### config.mk
export PLATFORM = asap7
export DESIGN_NAME = ue14500_sequencer
export DESIGN_NICKNAME = d
export VERILOG_FILES = /design/src/rtl/ue14500_pkg.sv /design/src/rtl/ue14500_retstack.sv /design/src/rtl/ue14500_sequencer.sv
export SDC_FILE = /design/constraint.sdc
export NUM_CORES = 1
export LEC_CHECK = 0
export ABC_AREA = 1
export BUFFER_PORTS_ARGS = -buffer_cell BUFx2_ASAP7_75t_R
export CAP_MARGIN = 20
export CORE_MARGIN = 1
export CORE_UTILIZATION = 52
export CORNER = WC
export CTS_CLUSTER_DIAMETER = 10
export CTS_CLUSTER_SIZE = 40
export DETAILED_ROUTE_END_ITERATION = 8
export PLACE_DENSITY = 0.74
export SLEW_MARGIN = 20
export SYNTH_ARGS = -nofsm -noshare
export SYNTH_HDL_FRONTEND = slang
export SYNTH_SLANG_ARGS = --single-unit
### constraint.sdc
# times in ps, capacitances in fF
create_clock -name clk -period 580 [get_ports clk]
set_input_delay 116 -clock clk [delete_from_list [all_inputs] [get_ports clk]]
set_output_delay 116 -clock clk [all_outputs]
set_load 5 [all_outputs]
### src/rtl/ue14500_pkg.sv
// ue14500_pkg: UE14500 opcodes, sequencer states and program-word field offsets
package ue14500_pkg;
  localparam logic [3:0] I_NOP0 = 4'h0;
  localparam logic [3:0] I_LD   = 4'h1;
  localparam logic [3:0] I_ADD  = 4'h2;
  localparam logic [3:0] I_SUB  = 4'h3;
  localparam logic [3:0] I_ONE  = 4'h4;
  localparam logic [3:0] I_NAND = 4'h5;
  localparam logic [3:0] I_OR   = 4'h6;
  localparam logic [3:0] I_XOR  = 4'h7;
  localparam logic [3:0] I_STO  = 4'h8;
  localparam logic [3:0] I_STOC = 4'h9;
  localparam logic [3:0] I_IEN  = 4'hA;
  localparam logic [3:0] I_OEN  = 4'hB;
  localparam logic [3:0] I_JMP  = 4'hC;
  localparam logic [3:0] I_RTN  = 4'hD;
  localparam logic [3:0] I_SKZ  = 4'hE;
  localparam logic [3:0] I_NOPF = 4'hF;
  typedef enum logic [1:0] {S_IDLE, S_ISSUE, S_WAIT} seq_state_e;
  localparam int OP_MSB  = 7;
  localparam int OP_LSB  = 4;
  localparam int OPD_MSB = 3;
  localparam int OPD_LSB = 0;
  localparam int SEL_MSB = 1;
endpackage

### src/rtl/ue14500_retstack.sv
// ue14500_retstack: shift-register return stack with top at entry 0; ports clk, rst_n, push, pop, din, dout, full, empty
module ue14500_retstack #(
  parameter int STACK_DEPTH = 2,
  parameter int ADDR_W = 4
) (
  input  logic              clk,
  input  logic              rst_n,
  input  logic              push,
  input  logic              pop,
  input  logic [ADDR_W-1:0] din,
  output logic [ADDR_W-1:0] dout,
  output logic              full,
  output logic              empty
);
  localparam int CW = $clog2(STACK_DEPTH + 1);
  logic [CW-1:0] cnt;
  logic [ADDR_W-1:0] e [STACK_DEPTH];
  assign full = cnt == CW'(STACK_DEPTH);
  assign empty = cnt == '0;
  assign dout = e[0];
  always_ff @(posedge clk or negedge rst_n)
    if (!rst_n) cnt <= '0;
    else if (push && !full) cnt <= cnt + CW'(1);
    else if (pop && !empty) cnt <= cnt - CW'(1);
  always_ff @(posedge clk)
    if (push && !full) begin
      e[0] <= din;
      for (int i = 1; i < STACK_DEPTH; i++) e[i] <= e[i-1];
    end else if (pop && !empty) begin
      for (int i = 0; i < STACK_DEPTH - 1; i++) e[i] <= e[i+1];
    end
endmodule

### src/rtl/ue14500_sequencer.sv
// ue14500_sequencer: fetch/issue loop for the UE14500 core (program load, run/stop, JMP/RTN via return stack, sticky err_o); optional step_i with UE14500_SEQ_STEP_EN
module ue14500_sequencer
  import ue14500_pkg::*;
#(
  parameter int ADDR_W = 4,
  parameter int STACK_DEPTH = 2
) (
  input  logic              clk,
  input  logic              rst_n,
  input  logic              run_i,
`ifdef UE14500_SEQ_STEP_EN
  input  logic              step_i,
`endif
  input  logic              load_en_i,
  input  logic [ADDR_W-1:0] load_addr_i,
  input  logic [7:0]        load_data_i,
  input  logic [3:0]        din_i,
  input  logic              cpu_jmp_i,
  input  logic              cpu_rtn_i,
  output logic [3:0]        instr_o,
  output logic              data_o,
  output logic              issue_o,
  output logic              busy_o,
  output logic              err_o,
  output logic [ADDR_W-1:0] pc_o
);
  seq_state_e state, state_nxt;
  logic [7:0] mem [2**ADDR_W];
  logic [ADDR_W-1:0] pc_nxt, pc_inc, ret_addr;
  logic in_wait, go, jmp, rtn, full, empty, err_set;
`ifdef UE14500_SEQ_STEP_EN
  assign go = run_i || step_i;
`else
  assign go = run_i;
`endif
  assign in_wait = state == S_WAIT;
  assign pc_inc = pc_o + ADDR_W'(1);
  assign jmp = in_wait && cpu_jmp_i;
  assign rtn = in_wait && cpu_rtn_i && !cpu_jmp_i;
  assign err_set = (jmp && (cpu_rtn_i || full)) || (rtn && empty);
  ue14500_retstack #(.STACK_DEPTH(STACK_DEPTH), .ADDR_W(ADDR_W)) u_stack (
    .clk(clk), .rst_n(rst_n), .push(jmp), .pop(rtn), .din(pc_inc),
    .dout(ret_addr), .full(full), .empty(empty)
  );
  always_ff @(posedge clk or negedge rst_n)
    if (!rst_n) state <= S_IDLE;
    else state <= state_nxt;
  always_comb
    state_nxt = state == S_IDLE ? (go ? S_ISSUE : S_IDLE) :
                state == S_ISSUE ? S_WAIT : (run_i ? S_ISSUE : S_IDLE);
  always_comb begin
    issue_o = state == S_ISSUE;
    busy_o = state != S_IDLE;
  end
  // pc only moves at the end of WAIT; mem cannot change while busy, so mem[pc_o] is the issued word
  always_comb
    pc_nxt = jmp ? ADDR_W'(mem[pc_o][OPD_MSB:OPD_LSB]) :
             rtn ? (empty ? '0 : ret_addr) :
             in_wait ? pc_inc : pc_o;
  // instr/data are captured on entry to ISSUE so they are stable for the whole ISSUE/WAIT pair
  always_ff @(posedge clk or negedge rst_n)
    if (!rst_n) begin
      pc_o <= '0;
      err_o <= 1'b0;
      instr_o <= I_NOP0;
      data_o <= 1'b0;
    end else begin
      pc_o <= pc_nxt;
      err_o <= err_o || err_set;
      if (state_nxt == S_ISSUE) begin
        instr_o <= mem[pc_nxt][OP_MSB:OP_LSB];
        data_o <= din_i[mem[pc_nxt][SEL_MSB:OPD_LSB]];
      end
    end
  always_ff @(posedge clk)
    if (load_en_i && state == S_IDLE) mem[load_addr_i] <= load_data_i;
endmodule

### asap7_excerpts/config.mk
# From asap7/config.mk (excerpt)
# The design's config.mk overrides what is set with ?=.
export DONT_USE_CELLS          = *x1p*_ASAP7* *xp*_ASAP7*
export DONT_USE_CELLS          += SDF* ICG*
export IO_PLACER_H             ?= M4
export IO_PLACER_V             ?= M5
export PLACE_DENSITY ?= 0.60
export MIN_ROUTING_LAYER       ?= M2
export MIN_CLK_ROUTING_LAYER   ?= M4
export MAX_ROUTING_LAYER       ?= M7
### asap7_excerpts/tech.lef
# From asap7/lef/asap7_tech_1x_201209.lef (excerpt)
LAYER M1
  TYPE ROUTING ;
  DIRECTION VERTICAL ;
  PITCH 0.036 ;
  WIDTH 0.018 ;
END M1
LAYER M2
  TYPE ROUTING ;
  DIRECTION HORIZONTAL ;
  WIDTH 0.018 ;
  PITCH 0.045 0.036 ;
END M2
LAYER M3
  TYPE ROUTING ;
  DIRECTION VERTICAL ;
  PITCH 0.036 ;
  WIDTH 0.018 ;
END M3
LAYER M4
  TYPE ROUTING ;
  DIRECTION HORIZONTAL ;
  PITCH 0.048 ;
  WIDTH 0.024 ;
END M4
LAYER M5
  TYPE ROUTING ;
  DIRECTION VERTICAL ;
  PITCH 0.048 ;
  WIDTH 0.024 ;
END M5
LAYER M6
  TYPE ROUTING ;
  DIRECTION HORIZONTAL ;
  PITCH 0.064 ;
  WIDTH 0.032 ;
END M6
LAYER M7
  TYPE ROUTING ;
  DIRECTION VERTICAL ;
  PITCH 0.064 ;
  WIDTH 0.032 ;
  TYPE ROUTING ;
  DIRECTION VERTICAL ;
END M7
# From asap7/lef/asap7sc7p5t_28_R_1x_220121a.lef (excerpt)
SITE asap7sc7p5t
  CLASS CORE ;
  SIZE 0.054 BY 0.270 ;
END asap7sc7p5t
### asap7_excerpts/setRC.tcl
# From asap7/setRC.tcl (excerpt)
# Resistance in kohm and capacitance in fF, per um of wire. Final timing uses extracted values instead.
set_layer_rc -layer M2 -resistance 4.62311E-02 -capacitance 1.84542E-01
set_layer_rc -layer M3 -resistance 3.63251E-02 -capacitance 1.53955E-01
set_layer_rc -layer M4 -resistance 2.03083E-02 -capacitance 1.89434E-01
set_layer_rc -layer M5 -resistance 1.93005E-02 -capacitance 1.71593E-01
set_layer_rc -layer M6 -resistance 1.18619E-02 -capacitance 1.76146E-01
set_layer_rc -layer M7 -resistance 1.25311E-02 -capacitance 1.47030E-01
set_wire_rc -signal -resistance 3.23151E-02 -capacitance 1.73323E-01
set_wire_rc -clock -resistance 5.13971E-02 -capacitance 1.44549E-01
### asap7_excerpts/cells.lib
/* Excerpt of the cell library that the flow read, with its values unchanged. Cells: for some kinds
   of gate, the type with the most instances after synthesis of the first run. Some cells of the
   worst setup path after layout of the first run are included. Delay tables are given for some arcs
   of that path, cut to the rows and columns near its slews and loads. Where several tables fit an
   arc's edges, the slowest sets its delay; tables that set no delay on this path are left out. All
   files have the units and conditions of the first. Everything else is left out. */
/* asap7/lib/NLDM/asap7sc7p5t_AO_RVT_SS_nldm_211120.lib.gz */
library (asap7sc7p5t_AO_RVT_SS_nldm_211120) {
  delay_model : table_lookup;
  capacitive_load_unit (1,ff);
  leakage_power_unit : "1pW";
  time_unit : "1ps";
  voltage_unit : "1V";
  nom_temperature : 100;
  nom_voltage : 0.63;
  operating_conditions (PVT_0P63V_100C) {
    process : 1;
    temperature : 100;
    voltage : 0.63;
  }
  lu_table_template (delay_template_7x7_x1) {
    variable_1 : input_net_transition;
    variable_2 : total_output_net_capacitance;
  }
  cell (AO21x1_ASAP7_75t_R) {
    area : 0.08748;
    leakage_power () {
      value : 1595.57;
    }
    pin (Y) {
      direction : output;
      function : "(A1 * A2) + (B)";
    }
    pin (A1) {
      direction : input;
      capacitance : 0.514506;
      rise_capacitance : 0.514506;
      fall_capacitance : 0.50706;
    }
    pin (A2) {
      direction : input;
      capacitance : 0.528252;
      rise_capacitance : 0.528014;
      fall_capacitance : 0.528252;
    }
    pin (B) {
      direction : input;
      capacitance : 0.529141;
      rise_capacitance : 0.525341;
      fall_capacitance : 0.529141;
    }
  }
  cell (AOI21x1_ASAP7_75t_R) {
    area : 0.11664;
    pin (Y) {
      direction : output;
      function : "(!A1 * !B) + (!A2 * !B)";
      timing () {
        related_pin : "B";
        timing_sense : negative_unate;
        timing_type : combinational;
        when : "(A1 * !A2)";
        cell_fall (delay_template_7x7_x1) {
          index_1 ("80, 160, 320");
          index_2 ("0.72, 1.44, 2.88");
          values ( \
            "25.931, 31.9735, 41.4654", \
            "35.6054, 43.9406, 56.9606", \
            "49.5255, 60.7004, 78.4038" \
          );
        }
      }
    }
    pin (A1) {
      direction : input;
      capacitance : 1.02945;
      rise_capacitance : 1.02081;
      fall_capacitance : 1.02945;
    }
    pin (A2) {
      direction : input;
      capacitance : 0.885352;
      rise_capacitance : 0.885352;
      fall_capacitance : 0.883103;
    }
    pin (B) {
      direction : input;
      capacitance : 1.06635;
      rise_capacitance : 1.06635;
      fall_capacitance : 1.06424;
    }
  }
}
/* asap7/lib/NLDM/asap7sc7p5t_INVBUF_RVT_SS_nldm_220122.lib.gz */
library (asap7sc7p5t_INVBUF_RVT_SS_nldm_211120) {
  lu_table_template (delay_template_7x7_x1) {
    variable_1 : input_net_transition;
    variable_2 : total_output_net_capacitance;
  }
  cell (BUFx2_ASAP7_75t_R) {
    area : 0.0729;
    leakage_power () {
      value : 1885.9;
    }
    pin (Y) {
      direction : output;
      function : "A";
      timing () {
        related_pin : "A";
        timing_sense : positive_unate;
        timing_type : combinational;
        cell_fall (delay_template_7x7_x1) {
          index_1 ("5, 10, 20, 40");
          index_2 ("1.44, 2.88, 5.76");
          values ( \
            "27.6902, 32.3373, 40.2369", \
            "29.3422, 33.9744, 41.8852", \
            "32.9584, 37.607, 45.5072", \
            "39.9892, 44.6455, 52.5143" \
          );
        }
      }
    }
    pin (A) {
      direction : input;
      capacitance : 0.5065;
      rise_capacitance : 0.5065;
      fall_capacitance : 0.506375;
    }
  }
  cell (INVx1_ASAP7_75t_R) {
    area : 0.04374;
    leakage_power () {
      value : 707.158;
    }
    pin (Y) {
      direction : output;
      function : "!A";
    }
    pin (A) {
      direction : input;
      capacitance : 0.578766;
      rise_capacitance : 0.578766;
      fall_capacitance : 0.578112;
    }
  }
  cell (INVx6_ASAP7_75t_R) {
    area : 0.11664;
    pin (Y) {
      direction : output;
      function : "!A";
      timing () {
        related_pin : "A";
        timing_sense : negative_unate;
        timing_type : combinational;
        cell_fall (delay_template_7x7_x1) {
          index_1 ("10, 20, 40, 80");
          index_2 ("5.76, 11.52");
          values ( \
            "10.7832, 15.5528", \
            "14.3528, 19.3218", \
            "19.4705, 26.2577", \
            "26.1943, 35.9227" \
          );
        }
      }
    }
    pin (A) {
      direction : input;
      capacitance : 3.23191;
      rise_capacitance : 3.23191;
      fall_capacitance : 3.22813;
    }
  }
}
/* asap7/lib/NLDM/asap7sc7p5t_SEQ_RVT_SS_nldm_220123.lib */
library (asap7sc7p5t_SEQ_RVT_SS_nldm_220123) {
  lu_table_template (delay_template_7x7) {
    variable_1 : input_net_transition;
    variable_2 : total_output_net_capacitance;
  }
  cell (DFFASRHQNx1_ASAP7_75t_R) {
    area : 0.37908;
    pin (QN) {
      direction : output;
      function : "IQN";
      timing () {
        related_pin : "CLK";
        timing_sense : non_unate;
        timing_type : rising_edge;
        cell_rise (delay_template_7x7) {
          index_1 ("20, 40, 80");
          index_2 ("0.72, 1.44");
          values ( \
            "80.9714, 89.1247", \
            "87.9139, 96.0466", \
            "98.813, 106.946" \
          );
        }
      }
    }
    pin (CLK) {
      direction : input;
      capacitance : 0.433982;
      rise_capacitance : 0.433982;
      fall_capacitance : 0.433396;
    }
    pin (D) {
      direction : input;
      capacitance : 0.527811;
      rise_capacitance : 0.527811;
      fall_capacitance : 0.521693;
    }
    pin (RESETN) {
      direction : input;
      capacitance : 0.704025;
      rise_capacitance : 0.704025;
      fall_capacitance : 0.701066;
    }
    pin (SETN) {
      direction : input;
      capacitance : 1.02641;
      rise_capacitance : 1.02641;
      fall_capacitance : 1.0259;
    }
    ff (IQN,IQNN) {
      clear : "!SETN";
      clocked_on : "CLK";
      next_state : "!D";
      preset : "!RESETN";
    }
  }
  cell (DFFHQNx1_ASAP7_75t_R) {
    area : 0.2916;
    leakage_power () {
      value : 3148.24;
    }
    pin (QN) {
      direction : output;
      function : "IQN";
    }
    pin (CLK) {
      direction : input;
      capacitance : 0.446638;
      rise_capacitance : 0.446567;
      fall_capacitance : 0.446638;
    }
    pin (D) {
      direction : input;
      capacitance : 0.524726;
      rise_capacitance : 0.524726;
      fall_capacitance : 0.518657;
    }
    ff (IQN,IQNN) {
      clocked_on : "CLK";
      next_state : "!D";
    }
  }
}
/* asap7/lib/NLDM/asap7sc7p5t_SIMPLE_RVT_SS_nldm_211120.lib.gz */
library (asap7sc7p5t_SIMPLE_RVT_SS_nldm_211120) {
  lu_table_template (delay_template_7x7_x1) {
    variable_1 : input_net_transition;
    variable_2 : total_output_net_capacitance;
  }
  cell (AND3x1_ASAP7_75t_R) {
    area : 0.08748;
    pin (Y) {
      direction : output;
      function : "(A * B * C)";
      timing () {
        related_pin : "A";
        timing_sense : positive_unate;
        timing_type : combinational;
        cell_fall (delay_template_7x7_x1) {
          index_1 ("20, 40, 80");
          index_2 ("0.72, 1.44, 2.88");
          values ( \
            "25.5733, 29.5653, 36.8528", \
            "31.5268, 35.6471, 42.928", \
            "39.0155, 43.3676, 50.9563" \
          );
        }
      }
    }
    pin (A) {
      direction : input;
      capacitance : 0.548668;
      rise_capacitance : 0.547046;
      fall_capacitance : 0.548668;
    }
    pin (B) {
      direction : input;
      capacitance : 0.511133;
      rise_capacitance : 0.511133;
      fall_capacitance : 0.501984;
    }
    pin (C) {
      direction : input;
      capacitance : 0.510343;
      rise_capacitance : 0.510343;
      fall_capacitance : 0.499426;
    }
  }
  cell (NAND2x2_ASAP7_75t_R) {
    area : 0.1458;
    pin (Y) {
      direction : output;
      function : "(!A) + (!B)";
      timing () {
        related_pin : "A";
        timing_sense : negative_unate;
        timing_type : combinational;
        cell_fall (delay_template_7x7_x1) {
          index_1 ("40, 80, 160");
          index_2 ("2.88, 5.76");
          values ( \
            "22.2711, 29.5477", \
            "28.4405, 37.457", \
            "36.2858, 48.2691" \
          );
        }
      }
    }
    pin (A) {
      direction : input;
      capacitance : 1.79122;
      rise_capacitance : 1.79122;
      fall_capacitance : 1.73033;
    }
    pin (B) {
      direction : input;
      capacitance : 1.91095;
      rise_capacitance : 1.91095;
      fall_capacitance : 1.90864;
    }
  }
  cell (NOR2x1_ASAP7_75t_R) {
    area : 0.08748;
    leakage_power () {
      value : 1352.53;
    }
    pin (Y) {
      direction : output;
      function : "(!A * !B)";
    }
    pin (A) {
      direction : input;
      capacitance : 0.940205;
      rise_capacitance : 0.913092;
      fall_capacitance : 0.940205;
    }
    pin (B) {
      direction : input;
      capacitance : 0.955654;
      rise_capacitance : 0.955654;
      fall_capacitance : 0.953931;
    }
  }
  cell (OR3x1_ASAP7_75t_R) {
    area : 0.08748;
    pin (Y) {
      direction : output;
      function : "(A) + (B) + (C)";
      timing () {
        related_pin : "A";
        timing_sense : positive_unate;
        timing_type : combinational;
        cell_fall (delay_template_7x7_x1) {
          index_1 ("5, 10, 20");
          index_2 ("1.44, 2.88");
          values ( \
            "45.7847, 54.8203", \
            "46.5391, 55.5728", \
            "48.7517, 57.772" \
          );
        }
      }
    }
    pin (A) {
      direction : input;
      capacitance : 0.549179;
      rise_capacitance : 0.549179;
      fall_capacitance : 0.548439;
    }
    pin (B) {
      direction : input;
      capacitance : 0.510903;
      rise_capacitance : 0.504309;
      fall_capacitance : 0.510903;
    }
    pin (C) {
      direction : input;
      capacitance : 0.511424;
      rise_capacitance : 0.50249;
      fall_capacitance : 0.511424;
    }
  }
}
Word level (Yosys, flattened, before mapping)
Memories as Yosys holds them, arrays and structs flattened.
Index checks and enable logic that the tools add are counted.
Widths: inputs -> output; s select.
{"block": "word_totals", "regBits": 14, "ramBits": 136, "input_bits": 22, "out_inout_bits": 12, "word_cells": 54, "memories": 2}
{"block": "op_classes", "n_addsub": 3, "n_lt_le_gt_ge": 1, "eq_ne": 4, "n_mux": 19, "bitwise_logic": 1, "n_reduce_logical": 18}
{"memory": "mem", "words": 16, "word_bits": 8, "read_ports": 2, "rd_clocked_by_memory_dff": 0, "write_ports": 1, "line": "ue14500_sequencer.sv:28", "rtl": "logic [7:0] mem [2**ADDR_W];"}
{"memory": "u_stack.e", "words": 2, "word_bits": 4, "read_ports": 2, "rd_clocked_by_memory_dff": 0, "write_ports": 2, "line": "ue14500_retstack.sv:17", "rtl": "logic [ADDR_W-1:0] e [STACK_DEPTH];"}
{"operator": "$mux 4", "count": 5}
{"operator": "$mux 1", "count": 9}
{"operator": "$logic_and 1x1->1", "count": 8}
{"operator": "$mux 2", "count": 4}
{"operator": "$add 4x1->4 const B", "count": 1}
{"operator": "$eq 2x1->1 const B", "count": 2}
{"operator": "$eq 2x2->1 const B", "count": 2}
{"operator": "$logic_not 2->1", "count": 2}
{"operator": "$reduce_bool 2->1", "count": 2}
{"operator": "$logic_not 1->1", "count": 3}
{"operator": "$logic_or 1x1->1", "count": 3}
{"operator": "$lt 2x3->1 const B", "count": 1}
{"operator": "$add 2x1->2 const B", "count": 1}
{"operator": "$bmux 1 s2", "count": 1}
{"operator": "$sub 2x1->2 const B", "count": 1}
{"operator": "$or 1x1->1", "count": 1}

Depth between registers and ports, before layout
Gate-level depths: netlist of the first run.
{"block": "logic_depth", "depth_word": 8, "mapped_depth": 19, "mapped_depth_nobuf": 18}

By module
Synthesis of the first run repeated with hierarchy kept, for this count alone.
{"block": "unflattened", "cells_unflattened": 901, "hier_area_um2": 112.251}
{"module": "ue14500_sequencer", "instances": 1, "cells_each": 837, "area_per_inst_um2": 104.393, "seq_area_each_um2": 41.874}
{"module": "ue14500_retstack", "instances": 1, "cells_each": 64, "area_per_inst_um2": 7.859, "seq_area_each_um2": 3.091}

Worst setup path after synthesis of the first run
OpenSTA, ideal clock, no wires.
{"block": "synth_path", "path_kind": "register to register", "startpoint": "register pc_o[2]", "endpoint": "register data_o", "setup_time_ps": 37.6, "arrival_ps": 574.5, "t_required_ps": 542.4, "path_slack_ps": -32.1, "stages_incl_launch_ff": 16, "path_buffers": 2, "synth_period_minus_slack_ps": 612.1, "cell_sequence": "DFFASRHQNx1 -> INVx2 -> BUFx2 -> AOI21x1 -> OAI21x1 -> INVx1 -> OAI21x1 -> BUFx6f -> AOI21x1 -> AOI21x1 -> OAI21x1 -> NAND2x1 -> NAND2x1 -> AOI21x1 -> AOI21x1 -> AOI21x1"}
{"block": "synth_via", "elab_chain_cells": 7}
{"item": "start, declared", "line": "ue14500_sequencer.sv:25", "rtl": "output logic [ADDR_W-1:0] pc_o"}
{"item": "start signal, assigned", "line": "ue14500_sequencer.sv:68", "rtl": "pc_o <= pc_nxt;"}
{"item": "$add 4x1->4", "line": "ue14500_sequencer.sv:37", "rtl": "assign pc_inc = pc_o + ADDR_W'(1);"}
{"item": "$mux 4", "line": "ue14500_sequencer.sv:59", "rtl": "in_wait ? pc_inc : pc_o;"}
{"item": "$mux 4", "line": "ue14500_sequencer.sv:58", "rtl": "rtn ? (empty ? '0 : ret_addr) :"}
{"item": "$mux 4 *", "line": "ue14500_sequencer.sv:57", "rtl": "pc_nxt = jmp ? ADDR_W'(mem[pc_o][OPD_MSB:OPD_LSB]) :"}
{"item": "$mem_v2 16x8"}
{"item": "$bmux 1 s2 *", "line": "ue14500_sequencer.sv:72", "rtl": "data_o <= din_i[mem[pc_nxt][SEL_MSB:OPD_LSB]];"}
{"item": "$mux 1 (implied by the code) *", "line": "ue14500_sequencer.sv:72"}
{"item": "end signal, assigned", "line": "ue14500_sequencer.sv:72"}
{"item": "end, declared", "line": "ue14500_sequencer.sv:21", "rtl": "output logic data_o,"}
Every way passes the cells marked *; elsewhere a longest branch is shown, timed or not. The select of a mux whose other input is x is not followed.
A chain may end at the register's enable or synchronous reset.

Final worst setup path of the first run
{"block": "layout_path", "startpoint": "register pc_o[0]", "endpoint": "register data_o"}
The elaborated chain is that of the path after synthesis.

The excerpt's cells in the synthesized netlist of the first run
{"lib_cell": "AO21x1", "count": 231, "total_area_um2": 20.208}
{"lib_cell": "NOR2x1", "count": 173, "total_area_um2": 15.134}
{"lib_cell": "DFFHQNx1", "count": 136, "total_area_um2": 39.658}
{"lib_cell": "AOI21x1", "count": 58, "total_area_um2": 6.765}
{"lib_cell": "INVx1", "count": 58, "total_area_um2": 2.537}
{"lib_cell": "BUFx2", "count": 52, "total_area_um2": 3.791}
{"lib_cell": "AND3x1", "count": 25, "total_area_um2": 2.187}
{"lib_cell": "DFFASRHQNx1", "count": 14, "total_area_um2": 5.307}
{"lib_cell": "OR3x1", "count": 6, "total_area_um2": 0.525}
{"lib_cell": "NAND2x2", "count": 5, "total_area_um2": 0.729}
{"lib_cell": "types not in the excerpt (24)", "count": 153, "total_area_um2": 17.409}
{"lib_cell": "total", "count": 911, "total_area_um2": 114.249}

Worst setup path after layout of the first run, arc by arc
With extracted wires. A load is pins plus wire; the timer also models wire resistance, so a delay can differ from the table's value at that load.
{"block": "layout_launch", "path_kind": "register to register", "launch_clock_arrival_ps": 122.8}
{"lib_cell": "DFFASRHQNx1", "pins": "CLK->QN", "edges": "rise->rise", "wire_delay_in_ps": 0.0, "in_slew_ps": 23.5, "fanout": 1, "load_cap_fF": 1.13, "arc_delay_ps": 86.8, "t_out_ps": 209.7}
{"lib_cell": "BUFx6f", "pins": "A->Y", "edges": "rise->rise", "wire_delay_in_ps": 0.0, "in_slew_ps": 36.1, "fanout": 8, "load_cap_fF": 12.44, "arc_delay_ps": 42.5, "t_out_ps": 252.2}
{"lib_cell": "INVx6", "pins": "A->Y", "edges": "rise->fall", "wire_delay_in_ps": 1.0, "in_slew_ps": 37.0, "fanout": 5, "load_cap_fF": 5.71, "arc_delay_ps": 18.5, "t_out_ps": 271.6}
{"lib_cell": "BUFx6f", "pins": "A->Y", "edges": "fall->fall", "wire_delay_in_ps": 0.5, "in_slew_ps": 19.2, "fanout": 5, "load_cap_fF": 5.77, "arc_delay_ps": 31.1, "t_out_ps": 303.2}
{"lib_cell": "BUFx2", "pins": "A->Y", "edges": "fall->fall", "wire_delay_in_ps": 1.2, "in_slew_ps": 18.4, "fanout": 1, "load_cap_fF": 0.68, "arc_delay_ps": 29.9, "t_out_ps": 334.4}
{"lib_cell": "OR3x1", "pins": "A->Y", "edges": "fall->fall", "wire_delay_in_ps": 0.1, "in_slew_ps": 11.1, "fanout": 2, "load_cap_fF": 1.83, "arc_delay_ps": 49.2, "t_out_ps": 383.6}
{"lib_cell": "AND3x1", "pins": "A->Y", "edges": "fall->fall", "wire_delay_in_ps": 0.1, "in_slew_ps": 30.7, "fanout": 1, "load_cap_fF": 0.95, "arc_delay_ps": 30.0, "t_out_ps": 413.7}
{"lib_cell": "AOI21x1", "pins": "A2->Y", "edges": "fall->rise", "wire_delay_in_ps": 0.1, "in_slew_ps": 15.1, "fanout": 1, "load_cap_fF": 1.90, "arc_delay_ps": 25.0, "t_out_ps": 438.8}
{"lib_cell": "AOI21x1", "pins": "A2->Y", "edges": "rise->fall", "wire_delay_in_ps": 0.4, "in_slew_ps": 50.5, "fanout": 1, "load_cap_fF": 1.03, "arc_delay_ps": 21.9, "t_out_ps": 461.2}
{"lib_cell": "AOI21x1", "pins": "A2->Y", "edges": "fall->rise", "wire_delay_in_ps": 0.1, "in_slew_ps": 26.9, "fanout": 5, "load_cap_fF": 7.43, "arc_delay_ps": 62.5, "t_out_ps": 523.7}
{"lib_cell": "AOI21x1", "pins": "B->Y", "edges": "rise->fall", "wire_delay_in_ps": 1.3, "in_slew_ps": 119.4, "fanout": 1, "load_cap_fF": 1.51, "arc_delay_ps": 38.4, "t_out_ps": 563.5}
{"lib_cell": "AOI21x1", "pins": "A2->Y", "edges": "fall->rise", "wire_delay_in_ps": 0.2, "in_slew_ps": 41.6, "fanout": 1, "load_cap_fF": 2.29, "arc_delay_ps": 34.0, "t_out_ps": 597.7}
{"lib_cell": "NAND2x2", "pins": "A->Y", "edges": "rise->fall", "wire_delay_in_ps": 0.3, "in_slew_ps": 51.6, "fanout": 4, "load_cap_fF": 3.88, "arc_delay_ps": 26.6, "t_out_ps": 624.6}
{"lib_cell": "BUFx2", "pins": "A->Y", "edges": "fall->fall", "wire_delay_in_ps": 0.4, "in_slew_ps": 30.8, "fanout": 1, "load_cap_fF": 1.00, "arc_delay_ps": 35.3, "t_out_ps": 660.3}
{"lib_cell": "AOI21x1", "pins": "A2->Y", "edges": "fall->rise", "wire_delay_in_ps": 0.1, "in_slew_ps": 12.9, "fanout": 1, "load_cap_fF": 1.10, "arc_delay_ps": 19.4, "t_out_ps": 679.8}
{"lib_cell": "OAI21x1", "pins": "A1->Y", "edges": "rise->fall", "wire_delay_in_ps": 0.1, "in_slew_ps": 27.0, "fanout": 1, "load_cap_fF": 1.08, "arc_delay_ps": 17.5, "t_out_ps": 697.4}
{"lib_cell": "AOI21x1", "pins": "A1->Y", "edges": "fall->rise", "wire_delay_in_ps": 0.1, "in_slew_ps": 19.2, "fanout": 1, "load_cap_fF": 0.56, "arc_delay_ps": 16.8, "t_out_ps": 714.2}
{"block": "layout_capture", "arrival_ps": 714.3, "t_required_ps": 669.5, "path_slack_ps": -44.8}

==> results.md, run 1 <==
- Status: finished with violations
- Failing checks: negative setup slack
- Area of the mapped netlist: ~110 um2
- Hold slack: 4.111 ps
- Die area: 283.0 um2
- Fin util: 60.62%
- First-pass DRT Iterations: 4
- Max Clk Rate: 1.601 GHz
- Via-per-instance ratio: a little over 7
- Unrepaired setup endpoints after global routing: yes
- Layout Cells excl Fill: around 1100
- Die width: approximately 17 um
- Setup crit end: data_o
- Max_cap viols: 0
- Final setup viols: 5
- Dpl cells: 1084
- Hold Fails Final Rpt: 0
- Crit. End Element: flip-flop
- M3 wire length: around 1.2 mm
- First-pass GRT wire length: 3.695 mm
- WL M4: around 220 um
- Vias post-DR: 8177
- FILL cells: 1153
- Slowest CP cell: DFFASRHQNx1
- Critical R2R Capture: data_o
- Share of cells above drive strength 1: around 22%
- Commonest non-fill, non-tap cell in the layout: AO21x1
- Hold buffer count at cts: 0
- IO buf count: 33
- #FFs+latches synth: 150
- Syn avg cell area: 0.1254 um2
- Critical path class: reg2reg
- Seq/Total Area, Yosys: between 30% and 40%
- WL per Instance: between 2 and 2.5 um
- Vias in the first global route: around 7400
- Ant diodes: 0
- Placement Setup Slack: -42.43 ps
- TritonCTS Sinks: 150
- Worst min-delay path category: in2async
- Area Overhead vs Synth: 14.46%
- Most frequent cells in the layout: 231 x AO21x1, 169 x NOR2x1, 136 x DFFHQNx1
- CTS root buffer: BUFx4
- Crit Reg-Reg Startpoint: pc_o[0]
- Worst r2r path cells: 16
- Register area: 44.96 um2
- Final ANT Viol Nets: 0
- Worst-margin pin slew: 139.5 ps
- Final HPWL DP: between 1.5 and 2 mm
- CTS tree: done
- H-Tree Depth: 4
- Worst-path clk slew: about 24 ps
- Final Max Tran Viols: 0
- VDD IR max: approximately 4000 uV
- CP max FO: 8
- GR Overflow Total: 0
- Drt total wl: 2.390 mm
- Leak pwr: approximately 1.4 uW
- Total Routing Usage GR: between 10 and 15%
- Yosys warns: 1
- Clock Latency Late Sink: 125 ps
- Initial DRC Count: between 200 and 250
- Ports: 34
- Crit path launch: pc_o[0]
- Top routing layer in use: M5
- Initial Util: a little over half
- Tmin final: 624.8 ps
- Core Area: between 200 and 250 um2
- # rows: between 50 and 60
- Largest net degree at the start of global routing: 32
- CP Buf/Inv Count: 5
- TNS Setup: -200.8 ps
- Pwr/cell area: roughly 11000 mW/mm2
- R2R Setup Slk: -45 ps
- Final GP Congestion: 0.6354
- CTS Buf Count: 17
- Layout Nets: about 1000
- Period utilization: 107.7%
- CP Data Required Time: 670 ps
- PnR worst setup slack: -44.76 ps
- Max clock buf depth: 2
- CP Launch Type: flip-flop
- CP delay by family, top: compound AO/OA/AOI/OAI gates
- Die outline height: between 15 and 20 um
- Worst path arrival time: just over 700 ps
- Multi-input logic area: around 60 um2
- Critical-path cell list: BUFx6f > INVx6 > BUFx6f > BUFx2 > OR3x1 > AND3x1 > AOI21x1 > AOI21x1 > AOI21x1 > AOI21x1 > AOI21x1 > NAND2x2 > BUFx2 > AOI21x1 > OAI21x1 > AOI21x1
- Levels on crit path: 16
- Post-route DRC: 0
- Cell variety after synth: 34
- Max-slew headroom: 56.42%
- M2 Routed Length: approximately 900 um
- Most frequent CP cell: AOI21x1
- Clock skew: 7.920 ps
- Worst path max stage delay: just under 90 ps
- Cells after synthesis: between 900 and 1000
-- logic make-up after synthesis --
logic type	share of synthesized area (%)
flops	39.36
xor+xnor	0.5615
other cells	0.03828
buf+inv	8.231
simple gates	20.66
compound gates	31.15
-- routing by layer --
layer | GRT usage [%] | up-vias
M1 | - | 3222
M2 | 24.23 | 4514
M3 | 21.13 | 418
M4 | 2.406 | 23
M5 | 1.541 | 0
M6 | 0 | 0
M7 | 0 | -
-- where the power goes --
group	internal, uW	switching (uW)
Clock	129	101
Combinational	342	361
Sequential	375	64.6
-- state kept, by name, summed over array words and instances (netlist names) --
signal / cells
state: 2
data_o: 1
u_stack.cnt: 2
instr_o: 4
u_stack.e: 8
pc_o: 4
err_o: 1
mem: 128
-- metrics by stage --
stage / power, uW / instance area (um2)
after global routing: 1416 / 130.8
after floorplan: 988.9 / 115.1
after global placement: 1097 / 121.9
after CTS: 1339 / 128.4
final: 1374 / 130.8
after detailed placement: 1103 / 121.9
-- Yosys cell counts (all sizes together) --
library cell | n | area [um2]
TIEHI | 1 | 0.04374
AOI21 | 58 | 6.765
AND2 | 8 | 0.6998
DFFHQN | 136 | 39.66
AO31 | 1 | 0.2333
DFFASRHQN | 14 | 5.307
OAI21 | 38 | 4.432
NAND2 | 39 | 3.703
BUF | 71 | 6.328
XOR2 | 4 | 0.6415
OAI22 | 3 | 0.4374
OA211 | 3 | 0.3499
INV | 66 | 3.076
NAND3 | 5 | 0.8019
NOR3 | 1 | 0.1604
AND3 | 25 | 2.187
AOI211 | 2 | 0.3499
AO221 | 4 | 0.5832
NOR2 | 175 | 15.43
AND4 | 1 | 0.1021
OR3 | 6 | 0.5249
AOI22 | 6 | 0.8748
AO21 | 231 | 20.21
OA21 | 12 | 1.225
AO22 | 1 | 0.1312
-- worst register-to-register path: stages (launching register included) --
cell and delay, ps:
DFFASRHQNx1 87, BUFx6f 43, INVx6 19, BUFx6f 32, BUFx2 31, OR3x1 49
AND3x1 30, AOI21x1 25, AOI21x1 22, AOI21x1 63, AOI21x1 40, AOI21x1 34
NAND2x2 27, BUFx2 36, AOI21x1 20, OAI21x1 18, AOI21x1 17
-- how the worst min path moves through the flow --
stage | from | end | cells past startpoint
after detailed placement | instr_o[2] | instr_o[2] | 1
final | rst_n | u_stack.cnt[1] | 1
after global routing | rst_n | u_stack.cnt[0] | 1
after global placement | instr_o[2] | instr_o[2] | 1
after CTS | rst_n | u_stack.cnt[0] | 1
after floorplan | instr_o[1] | instr_o[1] | 1
-- area by class of cell --
| type | instances | share of cell area (%) |
|---|---|---|
| Clock buffer | 23 | 3.345 |
| Timing Repair Buffer | 143 | 9.700 |
| Tie cell | 14 | 0.4683 |
| Inverter | 66 | 2.419 |
| Sequential cell | 150 | 34.39 |
| Multi-Input combinational cell | 623 | 46.07 |
| Clock inverter | 9 | 1.204 |
| Tap cell | 108 | 2.408 |
-- timing repair --
item,4_1_cts,5_1_grt
pin swaps,5,22
gates resized for setup,8,22
gates cloned,0,1
endpoints found under the setup margin,5,5
setup buffers,2,17
No activity file was read; power rests on OpenSTA's default activity.
==> run 2: changes to the inputs <==
--- a/config.mk
+++ b/config.mk
@@ -15,6 +15,7 @@
 export CTS_CLUSTER_SIZE = 40
 export DETAILED_ROUTE_END_ITERATION = 8
 export PLACE_DENSITY = 0.74
+export RECOVER_POWER = 100
 export SLEW_MARGIN = 20
 export SYNTH_ARGS = -nofsm -noshare
 export SYNTH_HDL_FRONTEND = slang
==> results.md, run 2 (synthesis gave the netlist of run 1 again) <==
- Status: finished with violations
- Failing checks: negative setup slack
- Crit. End Element: flip-flop
- H-Tree Depth: 4 (unchanged)
- Worst min-delay path category: in2async
- CP Data Required Time: 670 ps (about the same)
- Layout Cells excl Fill: 1136 (unchanged)
- Logic pwr share: 51.2% (about the same)
- CTS Buf Count: 17 (unchanged)
- Most frequent CP cell: AOI21x1
- WL per Instance: 2.104 um (unchanged)
- PnR worst setup slack: -44.76 ps (unchanged)
- Share of cells above drive strength 1: 21.79% (-0.097 points)
- Dpl cells: 1084 (unchanged)
- Worst-margin pin slew: 139.5 ps (unchanged)
- Slowest CP cell: DFFASRHQNx1
- TritonCTS Sinks: 150 (unchanged)
- Most frequent cells in the layout: 231 x AO21x1, 169 x NOR2x1, 136 x DFFHQNx1
- Max Clk Rate: 1.601 GHz (unchanged)
- Seq pwr share: 32.0% (about the same)
- Crit Reg-Reg Startpoint: pc_o[0]
- CP Buf/Inv Count: 5 (unchanged)
- Period utilization: 107.7% (unchanged)
- Core Area: 215.7 um2 (unchanged)
- Via-per-instance ratio: 7.198 (unchanged)
- R2R Setup Slk: -45 ps (about the same)
- Critical path class: reg2reg
- Worst path arrival time: 714 ps (about the same)
- Final setup viols: 5 (unchanged)
- Vias post-DR: 8177 (unchanged)
- Critical R2R Capture: data_o
- Top reg by flops: mem
- Largest net degree at the start of global routing: 32 (unchanged)
- Max FFs per register: 128 (unchanged)
- WL M4: 223 um (unchanged)
- Vias in the first global route: 7383 (unchanged)
- Final Max Tran Viols: 0 (unchanged)
- CP max FO: 8 (unchanged)
- Net Sw Frac: 38.30% (about the same)
- TNS Setup: -200.8 ps (unchanged)
- CTS root buffer: BUFx4
- Worst r2r path cells: 16 (unchanged)
- Critical-path cell list: BUFx6f > INVx6 > BUFx6f > BUFx2 > OR3x1 > AND3x1 > AOI21x1 > AOI21x1 > AOI21x1 > AOI21x1 > AOI21x1 > NAND2x2 > BUFx2 > AOI21x1 > OAI21x1 > AOI21x1
- Hold Fails Final Rpt: 0 (unchanged)
- Clock Latency Late Sink: 125 ps (about the same)
- Final HPWL DP: 1.671 mm (unchanged)
- Worst path max stage delay: 87 ps (about the same)
- Ports: 34 (unchanged)
- Post-route DRC: 0 (unchanged)
- Die area: 283.0 um2 (unchanged)
- Initial DRC Count: 236 (unchanged)
- Unrepaired setup endpoints after global routing: yes
- CP Launch Type: flip-flop
- Pwr/cell area: 10510 mW/mm2 (about the same)
- Max clock buf depth: 2 (unchanged)
- Regs by FF count: mem (128), u_stack.e (8)
- First-pass DRT Iterations: 4 (unchanged)
- Hold slack: 4.111 ps (unchanged)
- Area Overhead vs Synth: 14.45% (about the same)
- Max-slew headroom: 56.42% (unchanged)
- Clock skew: 7.920 ps (unchanged)
- Ant diodes: 0 (unchanged)
- M2 Routed Length: 916 um (unchanged)
- CTS tree: done
- Final ANT Viol Nets: 0 (unchanged)
- Initial Util: 52.96% (unchanged)
- Final GP Congestion: 0.6354 (unchanged)
- Tmin final: 624.8 ps (unchanged)
- Clock power share: 16.7% (about the same)
- GR Overflow Total: 0 (unchanged)
- CP delay by family, top: compound AO/OA/AOI/OAI gates
- M3 wire length: 1.216 mm (unchanged)
- Worst-path clk slew: 24 ps (about the same)
- Leak pwr: 1.382 uW (about the same)
- Net Sw Power: 526.1 uW (about the same)
- First-pass GRT wire length: 3.695 mm (unchanged)
- VDD IR max: 3992 uV (about the same)
- Commonest non-fill, non-tap cell in the layout: AO21x1
- Die width: 16.82 um (unchanged)
- Crit path launch: pc_o[0]
- Max_cap viols: 0 (unchanged)
- IO buf count: 33 (unchanged)
- # rows: 54 (unchanged)
- Total Routing Usage GR: 10.19% (unchanged)
- Pint: 846.3 uW (about the same)
- Fin util: 60.61% (about the same)
- Die outline height: 16.82 um (unchanged)
- Drt total wl: 2.390 mm (unchanged)
- Layout Nets: 1037 (unchanged)
[run 2: final cells by class]
type	count	area (um2)
inverters	66	3.149
repair buffers	143	12.68
clock buffers	23	4.374
flip-flops and latches	150	44.96
multi-input cells	623	60.24
fillers	1154	84.97
tie cells	14	0.6124
well taps	108	3.149
clock inverters	9	1.575
[run 2: what timing repair did]
item                       CTS  global route
cloned                       0             1
pin swaps                    5            22
setup endpoints to repair    5             5
hold buffers                 0             0
resized for setup            8            22
setup buffers                2            17
[run 2: metal layers]
layer	vias up	part of all wire, %	GRT usage, %
M1	3222	-	-
M5	0	1.4	1.541
M4	23	9.3	2.406
M6	0	0	0
M3	418	51	21.13
M7	-	0	0
M2	4514	38	24.23
[run 2: power groups by stage]
stage	sequential, uW	combinational [uW]	clock (uW)
6_report	440	704	230
5_1_grt	445	733	239
4_1_cts	440	669	231
3_5_place_dp	446	657	0
3_3_place_gp	447	650	0
2_1_floorplan	439	550	0
[run 2: worst max path at each step]
| stage | to | slack, ps | depth (start not counted) |
|---|---|---|---|
| 5_1_grt | data_o | -64 | 17 |
| 2_1_floorplan | data_o | -18 | 18 |
| 6_report | data_o | -45 | 16 |
| 3_3_place_gp | data_o | -41 | 19 |
| 4_1_cts | data_o | -34 | 15 |
| 3_5_place_dp | data_o | -42 | 19 |
[run 2: stage by stage]
step	total power [uW]	setup WS, ps	cell area [um2]
after floorplan	988.9	-18.16	115.1
after global placement	1097	-40.64	121.9
after detailed placement	1103	-42.43	121.9
after CTS	1339	-34.37	128.4
after global routing	1416	-64.48	130.8
final	1374	-44.76	130.8
